[src/rtl/sdf_stage_ctrl.sv]
`default_nettype none
// ============================================================================
// Module      : sdf_stage_ctrl
// Description : Per-stage controller for a radix-2 single-delay-feedback FFT
//               pipeline. Counts accepted input beats (not cycles) so input
//               stalls are tolerated, drains the delay line after the last
//               input beat, and lets the next frame's fill overlap the drain.
//               Drives mux select, shift enable, output valid and twiddle
//               ROM addressing.
// Revision    : 1.0 - initial release
// ============================================================================
module sdf_stage_ctrl #(
    parameter int NFFT     = 64,
    parameter int STAGE_NO = 1,
    parameter int TW_W     = ($clog2(NFFT) > 1) ? ($clog2(NFFT) - 1) : 1
) (
    input  logic                      clk,
    input  logic                      rst,
    input  logic                      start_conv,
    input  logic                      in_valid,
    output logic                      sel1,
    output logic                      shift_en,
    output logic                      out_valid,
    output logic                      tw_en,
    output logic [TW_W-1:0]           tw_addr,
    output logic [$clog2(NFFT)-1:0]   sample_idx,
    output logic                      busy,
    output logic                      frame_done
);

    localparam int c_LOG2N = $clog2(NFFT);
    localparam int c_D     = NFFT >> STAGE_NO;
    localparam int c_LD    = $clog2(c_D);
    localparam int c_TWSH  = STAGE_NO - 1;

    localparam logic [c_LOG2N-1:0] c_K_LAST = c_LOG2N'(NFFT - 1);
    localparam logic [c_LOG2N-1:0] c_K_FILL = c_LOG2N'(c_D - 1);
    localparam logic [c_LOG2N-1:0] c_ONE    = c_LOG2N'(1);

    localparam logic [1:0] c_ST_IDLE  = 2'd0;
    localparam logic [1:0] c_ST_RUN   = 2'd1;
    localparam logic [1:0] c_ST_FLUSH = 2'd2;

    logic [1:0]          r_state;
    logic [c_LOG2N-1:0]  r_k;
    logic [c_LOG2N-1:0]  r_o;
    logic                r_out_active;

    logic [1:0]          w_state_nxt;
    logic [c_LOG2N-1:0]  w_k_nxt;
    logic [c_LOG2N-1:0]  w_o_nxt;
    logic                w_out_active_nxt;

    logic                w_start_beat;
    logic                w_accept;
    logic [c_LOG2N-1:0]  w_acc_k;
    logic                w_shift_en;
    logic                w_sel1;
    logic                w_out_valid;
    logic                w_last_out;
    logic                w_fill_hit;
    logic [TW_W-1:0]     w_tw_addr;

    // Per-state decode: which beat is accepted (and its frame index), shift and mux select
    always_comb begin
        w_start_beat = start_conv && in_valid;
        w_accept     = 1'b0;
        w_acc_k      = '0;
        w_shift_en   = 1'b0;
        w_sel1       = 1'b0;
        case (r_state)
            c_ST_IDLE: begin
                if (w_start_beat) begin
                    w_accept   = 1'b1;
                    w_shift_en = 1'b1;
                end
            end
            c_ST_RUN: begin
                // start_conv is deliberately not looked at while a frame is filling
                w_accept   = in_valid;
                w_shift_en = in_valid;
                w_acc_k    = r_k;
                w_sel1     = r_k[c_LD];
            end
            c_ST_FLUSH: begin
                // Drain runs every cycle; a start beat here begins the next frame at k=0
                w_shift_en = 1'b1;
                w_accept   = w_start_beat;
            end
            default: begin
                w_accept   = 1'b0;
            end
        endcase
        w_out_valid = w_shift_en && r_out_active;
        w_last_out  = w_out_valid && (r_o == c_K_LAST);
        w_fill_hit  = w_accept && (w_acc_k == c_K_FILL);
    end

    // Next-state, input counter, output counter and output-activity tracking
    always_comb begin
        w_state_nxt = r_state;
        w_k_nxt     = r_k;
        if (w_accept) begin
            if (w_acc_k == c_K_LAST) begin
                w_k_nxt     = '0;
                w_state_nxt = c_ST_FLUSH;
            end else begin
                w_k_nxt     = w_acc_k + c_ONE;
                w_state_nxt = c_ST_RUN;
            end
        end else if ((r_state == c_ST_FLUSH) && w_last_out) begin
            w_state_nxt = c_ST_IDLE;
        end else if ((r_state != c_ST_IDLE) && (r_state != c_ST_RUN) && (r_state != c_ST_FLUSH)) begin
            w_state_nxt = c_ST_IDLE;
        end

        w_o_nxt = w_out_valid ? (r_o + c_ONE) : r_o;

        // Set beats clear so a chained frame produces no gap in out_valid
        if (w_fill_hit) begin
            w_out_active_nxt = 1'b1;
        end else if (w_last_out) begin
            w_out_active_nxt = 1'b0;
        end else begin
            w_out_active_nxt = r_out_active;
        end
    end

    // State and counter registers with synchronous reset
    always_ff @(posedge clk) begin
        if (rst) begin
            r_state      <= c_ST_IDLE;
            r_k          <= '0;
            r_o          <= '0;
            r_out_active <= 1'b0;
        end else begin
            r_state      <= w_state_nxt;
            r_k          <= w_k_nxt;
            r_o          <= w_o_nxt;
            r_out_active <= w_out_active_nxt;
        end
    end

    // Twiddle address is (o mod D) shifted up by STAGE_NO-1, built bit by bit
    for (genvar b = 0; b < TW_W; b++) begin : g_tw_bit
        if ((b >= c_TWSH) && ((b - c_TWSH) < c_LD)) begin : g_map
            assign w_tw_addr[b] = r_o[b-c_TWSH];
        end else begin : g_zero
            assign w_tw_addr[b] = 1'b0;
        end
    end

    assign sel1       = w_sel1;
    assign shift_en   = w_shift_en;
    assign out_valid  = w_out_valid;
    assign frame_done = w_last_out;
    assign tw_en      = w_out_valid && r_o[c_LD];
    assign tw_addr    = w_tw_addr;
    assign sample_idx = r_k;
    assign busy       = (r_state != c_ST_IDLE) || r_out_active;

endmodule
`default_nettype wire

[config.mk]
export PLATFORM = ihp-sg13g2
export DESIGN_NAME = sdf_stage_ctrl
export DESIGN_NICKNAME = d
export VERILOG_FILES = /design/src/rtl/sdf_stage_ctrl.sv
export SDC_FILE = /design/constraint.sdc
export NUM_CORES = 1
export LEC_CHECK = 0
export BUFFER_PORTS_ARGS = -buffer_cell sg13g2_buf_2
export CAP_MARGIN = 10
export CORE_MARGIN = 22
export CORE_UTILIZATION = 40
export CTS_BUF_LIST = sg13g2_buf_4
export DETAILED_ROUTE_END_ITERATION = 16
export PLACE_DENSITY = 0.61
export SYNTH_ARGS = -nofsm -noshare
export SYNTH_HDL_FRONTEND = slang
export SYNTH_SLANG_ARGS = --single-unit
[constraint.sdc]
create_clock -name clk -period 1.15 [get_ports clk]
set_clock_uncertainty 0.2 [all_clocks]
set_input_delay 0.1725 -clock clk [delete_from_list [all_inputs] [get_ports clk]]
set_output_delay 0.1725 -clock clk [all_outputs]
set_load 0.02 [all_outputs]
==> metrics.yaml <==
status:
  status: "finished, violations left"
  violations: "setup timing"
cells_and_area:
  syn2layout_area_growth_pct: 41.59
  multi_input_comb_area_sq_um: 812.9
  fin_area_sq_um: 2353
  fillers: 221
  drive_above_1_share: 0.2948
  fin_nets: 176
  antenna-diode-count: 0
  regArea_sq_um: 736.6
  fin_cells: 173
sta:
  rsz0062_at_grt: "yes"
  hold_violations: 0
  fin_ws_ps: -202.0
  min_period_ps: 1352
  drv_fanout: 0
  drv_slew: 0
  slew_headroom: 0.9151
  finalSetupViolCount: 18
  worst_pin_slew_ps: 212.8
  period_share: 1.176
  fmax_ghz: 0.7397
cts:
  tritoncts: "built"
  path_clk_slew_ps: 40
  root_buffer: "buf_4"
  cts.sinks: 15
  cts_buffers: 5
  h-tree-depth: 2
  cts_buffer_depth: 2
  worstSkewPairLatency_ps: 190
placed_design:
  dp.cells: 155
  placed_cell_area_sq_um: 2034
  hpwl_mm: 2.614
  place_ws_ps: -101.7
  globalplace.congestion: 0.4973
  numPortBuffers: 20
grt:
  grt_use_total: 0.04258
  grt_pass1_wl_mm: 5.472
  antenna_found_initial: 0
  grt_overflow_total: 0
  grt_max_degree: 9
  grt_pass1_vias: 890
synth:
  yosysTopAreaCell: "dfrbpq_1"
  synth_top_area_frac: 0.4422
  synth_seq_cells: 15
  synth.area.top_cells: "dfrbpq_1 44%, mux2_1 7.6%, a21oi_1 6.0%, nor2_1 4.4%, o21ai_1 4.4%"
  yosysWarnings: 1
  yosysUniqueCellTypes: 27
  avgSynthCellArea_sq_um: 15.83
  netlist_instances: 105
  ys_seq_area_frac: 0.4422
  yosysMostFrequentCell: "dfrbpq_1"
  synth_area_sq_um: 1662
  synth_common_cells: "15 x dfrbpq_1, 11 x a21oi_1, 10 x nor2_1"
  ys.flop_type: "dfrbpq_1"
worst_setup_path:
  path_buf_inv: 2
  path_cells: "o21ai_1, mux2_2, inv_8, and2_2, and2_2, buf_8"
  arrival_ps: 980
  crit_family: "simple AND/OR/NAND/NOR gates"
  worstSetupStartpointType: "register"
  crit_fanout: 3
  cp.required_ps: 780
  end_kind: "output pin"
  critPathMaxStageDelay_ps: 200
  crit_top_cell: "and2_2"
  slowest_stage: "dfrbpq_2"
  crit_type: "register to output pin"
routing:
  drt_iter0_drc: 23
  routed_wl_mm: 3.443
  wl_per_cell_microns: 19.90
  dr.pass1.iters: 4
  drtAntennaViolNets: 0
  vias: 883
  vias_per_cell: 5.104
  drc_errors: 0
floorplan:
  die_area_sq_um: 11760
  n_tap_cell: 0
  pin_count: 21
  die_y_microns: 108.5
  rows: 16
  core-area_sq_um: 3890
  fp.dieW_microns: 108.5
  start_util: 0.4272
pwr:
  ir_drop_v: 0.003303
  power.density_nw_per_um2: 484.2
  p_leak_nw: 108.5
  p_total_mw: 1.139
  seqPwrFrac: 0.627
  combPwrFrac: 0.098
  clkPwrFrac: 0.274
  p_int_uw: 934.6
  swShare: 0.1797
  power.switching_uw: 204.8
run:
  cap_violations: 0
min_path:
  hold_path_class: "input port to register"
-- worst reg2reg max path, delay by kind of cell (launching register included) --
family / cells / stage delay, ps
DFF: 1 / 200
buffers and inverters: 3 / 270
AOI/OAI and AO/OA: 1 / 80
muxes: 2 / 370
and+or+nand+nor: 1 / 100
-- per-layer routing --
metal	up-vias	track usage	routed length [microns]
Metal1	490	-	-
Metal4	0	0	39
Metal3	8	0.06416	1496
Metal2	385	0.1125	1907
Metal5	-	0	0
-- state kept, by name, summed over array words and instances, names as in the netlist --
signal and cells:
r_o 6, sample_idx 6, r_state 2, r_out_active 1
-- logic make-up (layout without fill, tap and decap cells) --
| logic type | count (synthesis) | count (layout) | synth area share |
|---|---|---|---|
| simple gates | 47 | 47 | 0.2697 |
| compound gates | 22 | 22 | 0.1233 |
| flops | 15 | 15 | 0.4422 |
| buf+inv | 13 | 67 | 0.08407 |
| mux | 7 | 7 | 0.07642 |
| other cells | 1 | 15 | 0.004367 |
-- repair_timing --
action	in CTS	in global routing
endpoints found under the hold margin	2	0
setup endpoints to repair	15	19
gates cloned	0	0
gates resized for setup	10	14
pin swaps	4	8
hold buffers	1	0
setup buffers	8	2
-- power by group through the flow --
stage / logic [mW] / clock network [mW] / registers [mW]
final: 0.112 / 0.313 / 0.715
after global routing: 0.123 / 0.348 / 0.715
after CTS: 0.0999 / 0.318 / 0.715
after detailed placement: 0.0842 / 0 / 0.723
after global placement: 0.0836 / 0 / 0.723
after floorplan: 0.0578 / 0 / 0.727
-- through the flow --
step	setup TNS [ps]	util	hold slack, ps
4_1_cts	-1944	0.5835	73.92
5_1_grt	-3403	0.6049	99.84
3_3_place_gp	-394.0	0.5229	130.8
2_1_floorplan	-46.59	-	107.0
3_5_place_dp	-744.4	0.5229	137.4
6_report	-2013	0.6049	86.42
-- layout by cell type (no fill, tap or decap), drive strengths merged, types with 6 or more instances in the layout --
| master | count |
|---|---|
| a21oi | 11 |
| and2 | 6 |
| buf | 59 |
| dfrbpq | 15 |
| inv | 7 |
| mux2 | 7 |
| nor2 | 10 |
| nor2b | 8 |
| o21ai | 8 |
| tiehi | 15 |
-- worst paths after layout --
| path | start | to | slack [ps] | cells past startpoint |
|---|---|---|---|---|
| worst max-delay path | r_state[0]$_SDFFE_PP0P_ | tw_en | -200 | 6 |
| worst min-delay path | in_valid | r_state[0]$_SDFFE_PP0P_ | 90 | 4 |
| worst max register to register | r_state[0]$_SDFFE_PP0P_ | r_o[5]$_SDFFE_PP0P_ | -170 | 7 |
| worst min register to register | sample_idx[3]$_SDFFE_PP0P_ | sample_idx[3]$_SDFFE_PP0P_ | 160 | 2 |
-- area by class of cell --
class,instances,share of cell area
multi-input combinational,76,0.3454
sequential,15,0.3130
timing repair buffer,55,0.2429
tie,15,0.04626
clock buffer,5,0.03084
inverter,4,0.01465
clock inverter,3,0.006939
No activity file was read; power rests on OpenSTA's default activity.
